===== config.mk =====
export PLATFORM = asap7
export DESIGN_NAME = ddrphy_bclk_train_ctrl
export DESIGN_NICKNAME = d
export VERILOG_FILES = /design/src/rtl/ddrphy_bclk_train_ctrl.sv
export SDC_FILE = /design/constraint.sdc
export NUM_CORES = 1
export LEC_CHECK = 0
export ABC_AREA = 0
export CORE_MARGIN = 2
export CORE_UTILIZATION = 43
export CORNER = WC
export DETAILED_ROUTE_END_ITERATION = 10
export DONT_BUFFER_PORTS = 1
export PLACE_DENSITY_LB_ADDON = 0.25
export SYNTH_ARGS = -nofsm -noshare
export SYNTH_HDL_FRONTEND = slang
export SYNTH_SLANG_ARGS = --single-unit

===== constraint.sdc =====
# times in ps, capacitances in fF
create_clock -name FAB_CLK -period 1530 [get_ports FAB_CLK]
set_clock_uncertainty 10 [all_clocks]
set_input_delay 229.5 -clock FAB_CLK [delete_from_list [all_inputs] [get_ports FAB_CLK]]
set_output_delay 229.5 -clock FAB_CLK [all_outputs]
set_load 1 [all_outputs]

===== src/rtl/ddrphy_bclk_train_ctrl.sv =====
// BCLK training controller for the DDR4 PHY IOD lanes.
// Each lane in turn: sweep the RX delay line one tap at a time and classify
// every tap as stable or unstable. The stable word seen first is the
// reference. The first tap that no longer shows the reference opens the
// transition region (E1). The first stable tap after that with a different
// word closes it (E2). The lane is then reloaded and stepped forward to the
// middle of [E1, E2].
module ddrphy_bclk_train_ctrl #(
  parameter int NUM_LANES     = 2,
  parameter int RX_WIDTH      = 8,
  parameter int MAX_TAPS      = 128,
  parameter int SETTLE_CYCLES = 8,
  parameter int SAMPLES       = 16,
  localparam int TAP_W        = $clog2(MAX_TAPS)
) (
  input  logic                          FAB_CLK,
  input  logic                          RESET_N,
  input  logic                          TRAIN_START,
  output logic                          TRAIN_BUSY,
  output logic                          TRAIN_DONE,
  output logic [NUM_LANES-1:0]          LANE_PASS,
  output logic [NUM_LANES*TAP_W-1:0]    LANE_TAP,
  input  logic [NUM_LANES*RX_WIDTH-1:0] RX_DATA,
  input  logic [NUM_LANES-1:0]          EYE_MONITOR_EARLY,
  input  logic [NUM_LANES-1:0]          EYE_MONITOR_LATE,
  input  logic [NUM_LANES-1:0]          DELAY_LINE_OUT_OF_RANGE,
  output logic [NUM_LANES-1:0]          DELAY_LINE_MOVE,
  output logic [NUM_LANES-1:0]          DELAY_LINE_DIRECTION,
  output logic [NUM_LANES-1:0]          DELAY_LINE_LOAD,
  output logic [NUM_LANES-1:0]          EYE_MONITOR_CLEAR_FLAGS
);

  localparam int LANE_W = (NUM_LANES > 1) ? $clog2(NUM_LANES) : 1;
  localparam int SC_W   = $clog2(SETTLE_CYCLES + 1);
  localparam int SM_W   = $clog2(SAMPLES);

  localparam logic [LANE_W-1:0] LANE_LAST   = LANE_W'(NUM_LANES - 1);
  localparam logic [TAP_W-1:0]  TAP_LAST    = TAP_W'(MAX_TAPS - 1);
  localparam logic [SC_W-1:0]   SETTLE_LAST = SC_W'(SETTLE_CYCLES - 1);
  localparam logic [SM_W-1:0]   SMP_LAST    = SM_W'(SAMPLES - 1);

  typedef enum logic [3:0] {
    S_IDLE, S_LOAD, S_CLEAR, S_SETTLE, S_SAMPLE, S_EVAL,
    S_STEP, S_RELOAD, S_MOVE_TO, S_NEXT_LANE, S_DONE
  } state_t;

  state_t              state, state_nxt;
  logic [LANE_W-1:0]   lane;
  logic [TAP_W-1:0]    tap;
  logic [SC_W-1:0]     settle_cnt;
  logic [SM_W-1:0]     smp_cnt;
  logic [RX_WIDTH-1:0] w0;
  logic                mismatch;
  logic                flag_seen;
  logic                r_valid;
  logic [RX_WIDTH-1:0] r_word;
  logic                e1_valid;
  logic [TAP_W-1:0]    e1_tap;
  logic [TAP_W-1:0]    target;
  logic                fail;
  logic [TAP_W-1:0]    mv_cnt;
  logic [SC_W-1:0]     mv_wait;
  logic [NUM_LANES-1:0] pass_q;
  logic [TAP_W-1:0]    tap_arr [NUM_LANES];

  logic [RX_WIDTH-1:0] rx_arr [NUM_LANES];
  logic [RX_WIDTH-1:0] rx_act;
  logic                oor_act;
  logic                flag_act;
  logic                tap_stable;
  logic                e2_hit;
  logic                mv_pulse;
  logic                ld_pulse;
  logic                clr_pulse;
  logic                fail_set;
  logic [NUM_LANES-1:0] lane_sel;

  // Midpoint of the transition region, floor, computed one bit wider
  function automatic logic [TAP_W-1:0] midpoint(input logic [TAP_W-1:0] e1,
                                                input logic [TAP_W-1:0] e2);
    logic [TAP_W:0] diff;
    logic [TAP_W:0] sum;
    diff = {1'b0, e2} - {1'b0, e1};
    sum  = {1'b0, e1} + (diff >> 1);
    return sum[TAP_W-1:0];
  endfunction

  for (genvar g = 0; g < NUM_LANES; g++) begin : g_lane
    assign rx_arr[g]                  = RX_DATA[g*RX_WIDTH +: RX_WIDTH];
    assign LANE_TAP[g*TAP_W +: TAP_W] = tap_arr[g];
  end

  assign rx_act     = rx_arr[lane];
  assign oor_act    = DELAY_LINE_OUT_OF_RANGE[lane];
  assign flag_act   = EYE_MONITOR_EARLY[lane] | EYE_MONITOR_LATE[lane];
  assign tap_stable = !mismatch && !flag_seen;
  assign e2_hit     = r_valid && e1_valid && tap_stable && (w0 != r_word);
  assign lane_sel   = NUM_LANES'(1) << lane;

  assign TRAIN_BUSY              = (state != S_IDLE) && (state != S_DONE);
  assign TRAIN_DONE              = (state == S_DONE);
  assign LANE_PASS               = pass_q;
  assign DELAY_LINE_MOVE         = mv_pulse  ? lane_sel : '0;
  assign DELAY_LINE_LOAD         = ld_pulse  ? lane_sel : '0;
  assign EYE_MONITOR_CLEAR_FLAGS = clr_pulse ? lane_sel : '0;
  assign DELAY_LINE_DIRECTION    = TRAIN_BUSY ? lane_sel : '0;

  // Next-state and pulse decode; out-of-range aborts the lane from any sweep state
  always_comb begin
    state_nxt = state;
    mv_pulse  = 1'b0;
    ld_pulse  = 1'b0;
    clr_pulse = 1'b0;
    fail_set  = 1'b0;
    case (state)
      S_IDLE: if (TRAIN_START) state_nxt = S_LOAD;
      S_LOAD: begin
        ld_pulse = 1'b1;
        if (oor_act) begin fail_set = 1'b1; state_nxt = S_RELOAD; end
        else state_nxt = S_CLEAR;
      end
      S_CLEAR: begin
        clr_pulse = 1'b1;
        if (oor_act) begin fail_set = 1'b1; state_nxt = S_RELOAD; end
        else state_nxt = S_SETTLE;
      end
      S_SETTLE: begin
        if (oor_act) begin fail_set = 1'b1; state_nxt = S_RELOAD; end
        else if (settle_cnt == SETTLE_LAST) state_nxt = S_SAMPLE;
      end
      S_SAMPLE: begin
        if (oor_act) begin fail_set = 1'b1; state_nxt = S_RELOAD; end
        else if (smp_cnt == SMP_LAST) state_nxt = S_EVAL;
      end
      S_EVAL: begin
        if (oor_act) begin fail_set = 1'b1; state_nxt = S_RELOAD; end
        else if (e2_hit) state_nxt = S_RELOAD;
        else if (tap == TAP_LAST) begin fail_set = 1'b1; state_nxt = S_RELOAD; end
        else state_nxt = S_STEP;
      end
      S_STEP: begin
        if (oor_act) begin fail_set = 1'b1; state_nxt = S_RELOAD; end
        else begin mv_pulse = 1'b1; state_nxt = S_CLEAR; end
      end
      S_RELOAD: begin
        ld_pulse = 1'b1;
        if (fail || oor_act) begin fail_set = 1'b1; state_nxt = S_NEXT_LANE; end
        else state_nxt = S_MOVE_TO;
      end
      S_MOVE_TO: begin
        if (oor_act) begin fail_set = 1'b1; state_nxt = S_RELOAD; end
        else if (mv_cnt == target) state_nxt = S_NEXT_LANE;
        else if (mv_wait == '0) mv_pulse = 1'b1;
      end
      S_NEXT_LANE: state_nxt = (lane == LANE_LAST) ? S_DONE : S_LOAD;
      S_DONE:      state_nxt = S_IDLE;
      default:     state_nxt = S_IDLE;
    endcase
  end

  // State register, sweep bookkeeping, edge search and per-lane results
  always_ff @(posedge FAB_CLK) begin
    if (!RESET_N) begin
      state      <= S_IDLE;
      lane       <= '0;
      fail       <= 1'b0;
      r_valid    <= 1'b0;
      e1_valid   <= 1'b0;
      settle_cnt <= '0;
      smp_cnt    <= '0;
      mv_cnt     <= '0;
      mv_wait    <= '0;
      pass_q     <= '0;
      for (int i = 0; i < NUM_LANES; i++) tap_arr[i] <= '0;
    end else begin
      state <= state_nxt;
      case (state)
        S_IDLE: begin
          if (TRAIN_START) begin
            pass_q <= '0;
            lane   <= '0;
            for (int i = 0; i < NUM_LANES; i++) tap_arr[i] <= '0;
          end
        end
        S_LOAD: begin
          tap      <= '0;
          r_valid  <= 1'b0;
          e1_valid <= 1'b0;
          fail     <= 1'b0;
        end
        S_CLEAR: settle_cnt <= '0;
        S_SETTLE: begin
          settle_cnt <= settle_cnt + SC_W'(1);
          smp_cnt    <= '0;
        end
        S_SAMPLE: begin
          smp_cnt <= smp_cnt + SM_W'(1);
          if (smp_cnt == '0) begin
            w0        <= rx_act;
            mismatch  <= 1'b0;
            flag_seen <= flag_act;
          end else begin
            if (rx_act != w0) mismatch <= 1'b1;
            if (flag_act) flag_seen <= 1'b1;
          end
        end
        S_EVAL: begin
          if (!r_valid) begin
            if (tap_stable) begin
              r_valid <= 1'b1;
              r_word  <= w0;
            end
          end else if (!e1_valid) begin
            if (!(tap_stable && (w0 == r_word))) begin
              e1_valid <= 1'b1;
              e1_tap   <= tap;
            end
          end else if (e2_hit) begin
            target <= midpoint(e1_tap, tap);
          end
        end
        S_STEP: tap <= tap + TAP_W'(1);
        S_RELOAD: begin
          mv_cnt  <= '0;
          mv_wait <= '0;
        end
        S_MOVE_TO: begin
          if (mv_pulse) begin
            mv_cnt  <= mv_cnt + TAP_W'(1);
            mv_wait <= SETTLE_LAST;
          end else if (mv_wait != '0) begin
            mv_wait <= mv_wait - SC_W'(1);
          end
        end
        S_NEXT_LANE: begin
          pass_q[lane]  <= !fail;
          tap_arr[lane] <= fail ? '0 : target;
          if (lane != LANE_LAST) lane <= lane + LANE_W'(1);
        end
        default: ;
      endcase
      if (fail_set) fail <= 1'b1;
    end
  end

endmodule


Word level (Yosys, flattened, before mapping)

Memories as Yosys holds them, arrays and structs flattened.
Cells that the tools add are included.

Memories kept: 1
Bits in writable memories: 14
Word-level logic and storage cells: 186
Bits in registers: 68

Shift operators: 1
Add/sub/neg operators: 8
$lt $le $gt $ge: 3
Reductions and logical operators: 41
Bitwise logic cells: 7
Muxes and demuxes: 83
Equality and inequality tests: 25

Memory list:

| name    | words | width | read ports | clocked after Yosys merged registers in | write ports | RTL line | text |
|---|---|---|---|---|---|---|---|
| tap_arr | 2     | 7     | 2          | 0                                       | 2           | 64       | `logic [TAP_W-1:0] tap_arr [NUM_LANES];` |

Operator list:

| kind                                                | number |
|---|---|
| two-way mux 1 bit                                   | 44 |
| two-way mux 4 bit                                   | 10 |
| case mux 4 bit (9 select lines)                     | 1 |
| two-way mux 7 bit                                   | 5 |
| case mux 7 bit (2 select lines)                     | 2 |
| two-way mux 8 bit                                   | 3 |
| case mux 4 bit (2 select lines)                     | 3 |
| equality test 4 x 3 -> 1 bit, second input constant | 5 |
| nonzero test 2 bit                                  | 9 |
| equality test 4 bit, second input constant          | 4 |
| != test 8 bit                                       | 2 |
| adder 7 x 1 -> 7 bit, second input constant         | 2 |
| logical NOT 4 bit                                   | 3 |
| != test 3 bit, second input constant                | 4 |
| two-way mux 2 bit                                   | 5 |
| AND reduction 2 bit                                 | 5 |
| AND reduction 5 bit                                 | 2 |
| AND reduction 3 bit                                 | 3 |
| adder 4 x 1 -> 4 bit, second input constant         | 2 |
| equality test 4 x 2 -> 1 bit, second input constant | 2 |
| equality test 8 bit                                 | 1 |
| case mux 1 bit (2 select lines)                     | 4 |
| AND reduction 4 bit                                 | 2 |
| nonzero test 4 bit                                  | 2 |
| other kinds (27)                                    | 43 |

Longest topological paths before layout

Gate-level depths: netlist (run 1).

Depth in word-level cells: 8
Mapped depth: 12
Mapped depth without buffers: 11

Worst setup path before layout (run 1)

No wires, ideal clock.

Kind: in2out
Start: input port DELAY_LINE_OUT_OF_RANGE[0]
End: output port DELAY_LINE_MOVE[0]
Cell stages on the path: 5
Path buffers: 0
Arrival: 413.2 ps
Setup slack: 877.3 ps
Cells stage by stage: AND2x2 > AOI21x1 > AND2x2 > NAND3x2 > AOI21x1

Word-level cells in the longest chain between the ends: 5
Elaborated cells on any way between the ends: 6

Ends and longest elaborated chain:

| element                                                  | RTL line | text |
|---|---|---|
| start, declared                                          | 26       | `input logic [NUM_LANES-1:0] DELAY_LINE_OUT_OF_RANGE,` |
| two-way mux 1 bit (not written as such) (*) (2 in a row) | 94       | `assign oor_act = DELAY_LINE_OUT_OF_RANGE[lane];` |
| two-way mux 1 bit, on equally long branches              | 151, 142 |  |
| case mux 1 bit (2 select lines) (*)                      | 115      | `case (state)` |
| two-way mux 2 bit (*)                                    | 103      | `assign DELAY_LINE_MOVE = mv_pulse ? lane_sel : '0;` |
| end, declared                                            | 27       | `output logic [NUM_LANES-1:0] DELAY_LINE_MOVE,` |

Mark *: on every way between the ends. The rest lies on a longest branch, timed or not. The select of a mux whose other input is x is not followed.

Worst setup path after layout (run 1)

Start: register lane
End: output port DELAY_LINE_MOVE[1]

Word-level cells in the longest chain between the ends: 5
Elaborated cells on any way between the ends: 7

Ends and longest elaborated chain:

| element                                              | RTL line | text |
|---|---|---|
| start, declared                                      | 48       | `logic [LANE_W-1:0] lane;` |
| start signal, assigned                               | 238      | `if (lane != LANE_LAST) lane <= lane + LANE_W'(1);` |
| two-way mux 1 bit (not written as such) (2 in a row) | 94       |  |
| two-way mux 1 bit, on equally long branches          | 151, 142 |  |
| case mux 1 bit (2 select lines)                      | 115      |  |
| two-way mux 2 bit (*)                                | 103      |  |

Marks and branches as above.

==> impl_metrics.yaml, run 1 <==
run_status:
  outcome: "finished, final reports clean"
power_and_ir_drop:
  switching_share_pct: 35.7
  p_leak_uw: 0.907
  powerDensity_mw_per_mm2: 2880
  pwr-share-clk_pct: 13.7
  vdd.ir_drop.worst_mv: 0.847
  netSwitchingPower_uw: 78.9
  internal_power_uw: 141
  seqPwrFrac_pct: 37.2
  p_comb_share_pct: 49.1
routing:
  vias: 4878
  first_pass_iters: 4
  m4_length_um: 136
  wirelength_m2_um: 565
  via_per_inst: 7.34
  drt_iter0_drc: 107
  drc: 0
  wirelength_um: 1360
  wl_m3_um: 635
  route.antenna.remaining_nets: 0
  wl_per_cell_um: 2.05
clock_tree:
  clkTransAtPathRegs_ps: 39
  cts_max_path_buffers: 2
  post-cts-setup-buffers: 0
  cts_made_buffers: 9
  cts-root-buf: "BUFx4"
  clk_latency_ps: 95
  htree_levels: 3
  cts_hold_buf: 0
  clock-sinks: 82
  ctsResizeCount: 0
  cts_tree: "done"
grt:
  overflow: 0
  grt_max_degree: 31
  grt_pass1_wl_um: 2200
  grt_pass1_vias: 4488
  grt_use_total_pct: 5.56
floorplanning:
  die_height_um: 17.2
  start_util_pct: 44.2
  die_w_um: 17.2
  fp.coreArea_um2: 171
  io_pins: 51
  dieArea_um2: 297
  num_rows: 48
synth:
  async_flop_share_pct: 0
  syn_avg_cell_area_um2: 0.127
  synthCells: 592
  yosysWarnings: 1
  synthFlopType: "DFFHQNx1"
  ys_seq_elements: 82
  synthAdderAreaFrac_pct: 1.41
  yosys.area_share.xor_xnor_pct: 9.59
  synth_area_leaders: "DFFHQNx1 32%, XNOR2x2 6.8%, AND2x2 5.1%"
  synth_top_area_share_pct: 31.7
  synth_comb_area_leader: "simple AND/OR/NAND/NOR gates"
  synth_nets: 619
  synth-simple-area-share_pct: 25.2
  netlist_area_um2: 75.4
  synth-compound-area-share_pct: 24.4
  yosysTopAreaCell: "DFFHQNx1"
  yosysUniqueCellTypes: 42
  yosysSeqAreaShare_pct: 31.7
layout:
  final_util_pct: 44.9
  antennaDiodeCount: 0
  syn2layout_area_growth_pct: 1.64
  final_nets: 592
  fin_cells: 665
  layout_commonest_cell: "DFFHQNx1"
  final_cell_mix: "82 x DFFHQNx1, 50 x INVx1, 44 x NAND2x1, 44 x AND2x2, 35 x OA21x2"
  drive_above_1_share_pct: 32.9
sta:
  relSlewSlack_pct: 26.5
  hold_viol_final: 0
  post-route-period-util_pct: 57.5
  slew_violations: 0
  whs_ps: 67.3
  setup_violations: 0
  fin_crit_ps: 879
  worst_slew_pin_slew_ps: 235
  rsz0062_at_grt: "false"
  finalWorstSetupSlack_ps: 651
  setup_tns_ps: 0
  fmax_mhz: 1140
critical_path:
  slowest_stage: "DFFHQNx1"
  worst-path-buf-inv: 1
  path_cells: "INVx1, AOI21x1, AND2x2, NAND3x2, AOI21x1"
  crit_top_cell: "AOI21x1"
  path_max_fanout: 18
  cp-start-kind: "register"
  critPathMaxStageDelay_ps: 156
  worst_setup_path_end_kind: "primary output"
  worstPathArrival_ps: 640
  crit_family: "flip-flops"
  crit_type: "reg2out"
  required_ps: 1291
placement:
  dpl.cell_count: 650
  portBuffers: 0
  dp_slack_ps: 767
  routabilityCongestion: 0.548
  dpl.hpwl_um: 1040
min_path:
  hold_class: "reg2reg"
job:
  maxCapViolCount: 0
-- power by group through the flow --
stage	clock network (µW)	registers (µW)	logic, µW
6_report	30.3	82.2	109
5_1_grt	32.5	83.4	114
4_1_cts	31.1	82.3	109
3_5_place_dp	0	84.5	109
3_3_place_gp	0	84.1	108
2_1_floorplan	0	76.4	114
-- logic make-up after synthesis --
| family | after synthesis |
|---|---|
| simple gates | 207 |
| compound gates | 157 |
| buf+inv | 94 |
| flops | 82 |
| xor+xnor | 45 |
| fa+ha+maj | 7 |
-- path summary, 6_finish.rpt --
kind / from / endpoint / slack (ps) / cells past startpoint
setup / recovery: lane / DELAY_LINE_MOVE[1] / 651 / 5
hold / removal: tap_arr[1][0] / tap_arr[1][0] / 67 / 1
setup reg to reg: lane / mv_cnt[6] / 803 / 8
hold reg to reg: tap_arr[1][0] / tap_arr[1][0] / 67 / 1
-- cells in the mapped netlist, types with 3 or more instances --
| cell type | count |
|---|---|
| XNOR2x2 | 32 |
| NAND2x1 | 44 |
| AO32x1 | 5 |
| AO221x1 | 5 |
| OA21x2 | 35 |
| DFFHQNx1 | 82 |
| AND2x2 | 44 |
| INVx1 | 50 |
| BUFx3 | 4 |
| XOR2x2 | 12 |
| AND4x1 | 19 |
| AO31x2 | 4 |
| OAI22x1 | 16 |
| MAJx2 | 5 |
| AND3x1 | 29 |
| OAI21x1 | 6 |
| OR4x1 | 15 |
| AO21x1 | 33 |
| OR3x1 | 20 |
| OA211x2 | 13 |
| NOR2x1 | 15 |
| OR2x2 | 15 |
| AOI21x1 | 23 |
| BUFx2 | 31 |
| BUFx4f | 3 |
| AO22x1 | 9 |
-- sequential cells by signal (all words and copies together) (netlist names) --
name / cells
state: 4
w0: 8
LANE_PASS: 2
flag_seen: 1
tap: 7
settle_cnt: 4
fail: 1
e1_tap: 7
r_valid: 1
lane: 1
smp_cnt: 4
r_word: 8
mismatch: 1
mv_wait: 4
mv_cnt: 7
e1_valid: 1
target: 7
tap_arr: 14
-- stage by stage --
| step | instance area, µm² | total power, µW |
|---|---|---|
| after floorplan | 75.4 | 190 |
| after global placement | 75.1 | 192 |
| after detailed placement | 75.1 | 193 |
| after CTS | 76.7 | 222 |
| after global routing | 76.7 | 230 |
| final | 76.7 | 221 |
-- cell type report --
| type | instances | area (µm²) |
|---|---|---|
| inverter | 55 | 2.55 |
| clock buffer | 12 | 1.31 |
| timing repair buffer | 1 | 0.0729 |
| clock inverter | 3 | 0.277 |
| sequential | 82 | 23.9 |
| fill | 856 | 94.1 |
| tap | 96 | 2.80 |
| multi-input combinational | 416 | 45.8 |
-- per-layer routing --
metal | track usage (%) | part of all wire (%) | up-vias
M1 | - | - | 1989
M2 | 12.5 | 41 | 2650
M3 | 10.3 | 47 | 218
M4 | 2.95 | 10 | 21
M5 | 1.38 | 1.8 | 0
M6 | 0 | 0 | 0
M7 | 0 | 0 | -
Note: power is estimated with default switching activity, not from simulation.
==> run 2: changes to the inputs <==
- clock period: 1530 -> 790 ps (I/O delays scaled with it)
==> impl_metrics.yaml, run 2 (synthesis results as in run 1) <==
run_status:
  outcome: "finished, final reports clean"
sta:
  hold_viol_final: 0
  fmax_mhz: 1540
  fin_crit_ps: 650
  worst_slew_pin_slew_ps: 229
  setup_tns_ps: 0
  setup_violations: 0
  slew_violations: 0
  rsz0062_at_grt: "false"
  post-route-period-util_pct: 82.2
  relSlewSlack_pct: 28.3
layout:
  final_util_pct: 45.4
  regMostFlops: "tap_arr"
  syn2layout_area_growth_pct: 2.78
  fin_cells: 671
  final_cell_mix: "82 x DFFHQNx1, 50 x INVx1, 44 x NAND2x1, 44 x AND2x2, 35 x OA21x2"
  drive_above_1_share_pct: 33.6
  reg_top3: "tap_arr x14, r_word x8, w0 x8"
  fillers: 853
  largest_reg_flops: 14
  antennaDiodeCount: 0
  layout_commonest_cell: "DFFHQNx1"
  final_nets: 597
  multiInputGateArea_um2: 45.8
  register_area_um2: 23.9
critical_path:
  worst_setup_path_end_kind: "register"
  required_ps: 875
  path_max_fanout: 4
  crit_type: "reg2reg"
  worstPathArrival_ps: 735
  cp-start-kind: "register"
floorplanning:
  io_pins: 51
  die_height_um: 17.2
  die_w_um: 17.2
  dieArea_um2: 297
  num_rows: 48
  start_util_pct: 44.2
  fp.coreArea_um2: 171
clock_tree:
  htree_levels: 3
  clk_latency_ps: 99
  clock-sinks: 82
  cts-root-buf: "BUFx4"
  clkTransAtPathRegs_ps: 42
  cts_tree: "done"
  post-cts-setup-buffers: 0
  cts_made_buffers: 9
  cts_max_path_buffers: 2
  cts_hold_buf: 0
  ctsResizeCount: 0
placement:
  routabilityCongestion: 0.554
  dpl.hpwl_um: 1070
  portBuffers: 0
  dpl.cell_count: 654
routing:
  wirelength_m2_um: 599
  wl_per_cell_um: 2.07
  vias: 4941
  first_pass_iters: 4
  wirelength_um: 1390
  drc: 0
  via_per_inst: 7.36
  m4_length_um: 123
  wl_m3_um: 650
  drt_iter0_drc: 116
  route.antenna.remaining_nets: 0
power_and_ir_drop:
  vdd.ir_drop.worst_mv: 1.28
  p_leak_uw: 0.915
  powerDensity_mw_per_mm2: 5550
grt:
  grt_max_degree: 31
  grt_pass1_wl_um: 2220
  grt_pass1_vias: 4593
  overflow: 0
  grt_use_total_pct: 5.60
min_path:
  hold_class: "in2reg"
job:
  maxCapViolCount: 0
==> run 2: cell count changes in the layout (fill, tap and decap cells not counted) <==
cell / previous run / this run
INVx6: 0 / 3
BUFx2: 2 / 6
INVx5: 3 / 1
CKINVDCx6p67: 0 / 1
INVx3: 3 / 4
CKINVDCx5p33: 0 / 1
BUFx10: 1 / 0
BUFx4f: 1 / 0
==> run 2: worst max-delay path, stage by stage (launching register included) <==
cell,delay [ps]
DFFHQNx1,99
INVx1,29
AND2x2,39
FAx1,62
XNOR2x2,68
XNOR2x2,61
FAx1,49
INVx1,29
MAJx2,50
AO221x1,54
OA211x2,51
AO221x1,47
==> run 2: final timing paths <==
check	from	slack [ps]	depth (start not counted)	end
setup / recovery	e1_tap[0]	140	11	target[6]
hold / removal	RESET_N	10	1	e1_valid
setup reg to reg	e1_tap[0]	140	11	target[6]
hold reg to reg	tap_arr[0][0]	67	1	tap_arr[0][0]
==> run 2: area by class of cell <==
type,count,area share [%]
clock buffer,9,1.18
clock inverter,7,1.50
multi-input combinational,416,59.0
inverter,55,3.29
timing repair buffer,6,0.564
sequential,82,30.8
tap,96,3.61
==> run 2: power by group <==
group	switching (µW)	total (µW)	leakage, µW	internal, µW
Combinational	89.8	212	0.659	121
Clock	39.7	60.9	0.0276	21.1
Sequential	29.9	158	0.229	128
Total	159	431	0.915	270
==> run 2: metal layers <==
layer,up-vias,share of wire (%),GRT usage (%)
M1,2001,-,-
M2,2730,43,12.4
M3,186,47,10.7
M4,24,8.9,3.12
M5,0,1.2,1.02
M6,0,0,0
M7,-,0,0
==> run 2: through the flow <==
stage               worst slack [ps]  hold WS [ps]  total power, µW  instance area [µm²]
floorplan                        171          65.4              367                 75.4
global placement                 151          67.4              371                 75.4
detailed placement               142          68.3              374                 75.4
CTS                              135          2.06              432                 77.5
global route                     115          1.17              447                 77.5
finish                           140          9.60              431                 77.5
==> run 3: changes to the inputs <==
- ABC_AREA: 0 -> 1
- clock period: 790 -> 620 ps (I/O delays scaled with it)
==> impl_metrics.yaml, run 3 <==
run_status:
  outcome: "finished, final reports clean"
sta:
  fin_crit_ps: 587
  worst_slew_pin_slew_ps: 193
  setup_violations: 0
  fmax_mhz: 1700
  hold_viol_final: 0
  whs_ps: 8.31
  post-route-period-util_pct: 94.6
  slew_violations: 0
  relSlewSlack_pct: 39.8
critical_path:
  path_max_fanout: 4
  slowest_stage: "DFFHQNx1"
  worst_setup_path_end_kind: "register"
  worstPathArrival_ps: 649
  r2r_slack_ps: 33
  timing.rr.start: "e1_tap[0]"
  reg2reg_depth: 16
  crit_top_cell: "NAND2x1"
  path_cells: "INVx2, NAND2x1, INVx1, FAx1, INVx1, AOI21x1, INVx1, AOI21x1, NAND2x1, AOI21x1, OAI21x1, NAND2x1, NAND2x1, OAI21x1, XOR2x2, OAI21x1"
  reg2reg_to: "target[6]"
  cp-start-kind: "register"
  required_ps: 683
  crit_type: "reg2reg"
  critPathMaxStageDelay_ps: 94
floorplanning:
  io_pins: 51
  die_height_um: 17.1
  start_util_pct: 43.9
  fp.coreArea_um2: 169
  num_rows: 48
  die_w_um: 17.1
  dieArea_um2: 294
routing:
  wirelength_um: 1390
  first_pass_iters: 3
  vias: 4871
  via_per_inst: 6.72
  drc: 0
  wl_per_cell_um: 1.91
  drt_iter0_drc: 90
  route.antenna.remaining_nets: 0
min_path:
  holdPathEnd: "flag_seen"
  whs_path_depth: 2
  hold_class: "in2reg"
  min_from: "RESET_N"
clock_tree:
  clock-sinks: 82
  clk_latency_ps: 97
  htree_levels: 3
  cts_made_buffers: 9
  cts_tree: "done"
  clkTransAtPathRegs_ps: 42
  cts_max_path_buffers: 2
  cts-root-buf: "BUFx4"
synth:
  synth_nets: 671
  synth_common_cells: "106 x INVx1, 82 x DFFHQNx1, 67 x AO21x1"
  synthFlopType: "DFFHQNx1"
  ys_seq_elements: 82
  yosysSeqAreaShare_pct: 32.2
  post-synth-top-count-cell: "INVx1"
  netlist_area_um2: 74.3
  async_flop_share_pct: 0
  yosysTopAreaCell: "DFFHQNx1"
  synthCells: 644
  synth_top_area_share_pct: 32.2
  yosysWarnings: 1
  yosysUniqueCellTypes: 39
  syn_avg_cell_area_um2: 0.115
  synth_area_leaders: "DFFHQNx1 32%, AO21x1 7.9%, NAND2x1 6.9%"
power_and_ir_drop:
  p_comb_share_pct: 46.9
  switching_share_pct: 36.9
  pwr-share-clk_pct: 17.6
  seqPwrFrac_pct: 35.5
  internal_power_uw: 350
  netSwitchingPower_uw: 205
  powerDensity_mw_per_mm2: 7210
  p_leak_uw: 0.945
  vdd.ir_drop.worst_mv: 1.85
  p_total_uw: 556
placement:
  dpl.cell_count: 706
  routabilityCongestion: 0.556
  portBuffers: 0
  dpl.hpwl_um: 1120
layout:
  antennaDiodeCount: 0
  regMostFlops: "tap_arr"
  final_nets: 651
  layout_commonest_cell: "INVx1"
  fin_cells: 725
  drive_above_1_share_pct: 20.5
  syn2layout_area_growth_pct: 3.75
  final_cell_mix: "105 x INVx1, 82 x DFFHQNx1, 67 x AO21x1, 59 x NAND2x1, 57 x NOR2x1"
  largest_reg_flops: 14
  reg_top3: "tap_arr x14, r_word x8, w0 x8"
grt:
  grt_pass1_wl_um: 2240
  grt_use_total_pct: 5.76
  overflow: 0
  grt_max_degree: 19
  grt_pass1_vias: 4680
job:
  maxCapViolCount: 0
[run 3: cell count changes after synthesis, moves of 12 or more]
| cell | change |
|---|---|
| OAI21x1 | +13 |
| NOR2x1 | +42 |
| INVx1 | +56 |
| NAND2x1 | +15 |
| OA21x2 | -28 |
| OR4x1 | -12 |
| AO32x1 | +15 |
| OR2x2 | -12 |
| AND4x1 | -17 |
| XNOR2x2 | -23 |
| AO21x1 | +34 |
[run 3: repair_timing]
action,4_1_cts,5_1_grt
setup endpoints to repair,0,1
resized for setup,0,1
hold buffers,1,0
setup buffers,0,2
endpoints found under the hold margin,12,0
[run 3: layout make-up]
| class | instances | area (µm²) |
|---|---|---|
| fill | 897 | 92.3 |
| multi-input combinational | 406 | 41.9 |
| sequential | 82 | 23.9 |
| inverter | 114 | 5.13 |
| tap | 96 | 2.80 |
| clock buffer | 12 | 1.91 |
| timing repair buffer | 11 | 0.802 |
| clock inverter | 4 | 0.598 |
[run 3: cell families after synthesis]
group,Yosys count,share of synthesized area [%]
AO/OA/AOI/OAI,163,23.4
XOR/XNOR,32,6.91
adder cells (fa/ha/maj),4,0.903
buffers and inverters,156,11.4
flip-flops,82,32.2
AND/OR/NAND/NOR,207,25.2
[run 3: stage by stage]
step,TNS [ps],worst slack (ps),area (µm²),util (%)
global route,-2.08,-2.08,77.1,45.5
detailed placement,0,28.6,74.3,43.9
global placement,0,38.6,74.3,43.9
floorplan,0,62.7,74.3,-
CTS,0,19.0,76.9,45.4
finish,0,33.3,77.1,45.5
[run 3: worst max path at each step]
| stage | from | endpoint | depth (start not counted) |
|---|---|---|---|
| floorplan | e1_tap[0] | target[6] | 16 |
| global placement | e1_tap[0] | target[6] | 16 |
| detailed placement | e1_tap[0] | target[6] | 16 |
| CTS | e1_tap[0] | target[6] | 16 |
| global route | e1_tap[0] | target[6] | 16 |
| finish | e1_tap[0] | target[6] | 16 |
[run 3: routing by layer]
metal	share of wire, %	wire length, µm	up-vias	track usage (%)
M1	-	-	2021	-
M5	2.6	36	0	1.47
M2	42	583	2642	12.9
M4	8.7	120	28	2.43
M7	0	0	-	0
M3	46	644	180	11.2
M6	0	0	0	0
[run 3: critical path, delay by kind of cell, from the launching register on]
family	cells	cell delay (ps)
and+or+nand+nor	4	119
AOI/OAI and AO/OA	6	158
xor gates and xnor gates	1	44
adders and majority gates	1	33
DFF	1	94
buffers and inverters	4	103
[run 3: power groups by stage]
stage	Clock (µW)	Sequential [µW]	Combinational, µW
after CTS	99.5	197	261
final	97.9	197	261
after global routing	104	199	276
after global placement	0	202	258
after detailed placement	0	203	260
after floorplan	0	195	247
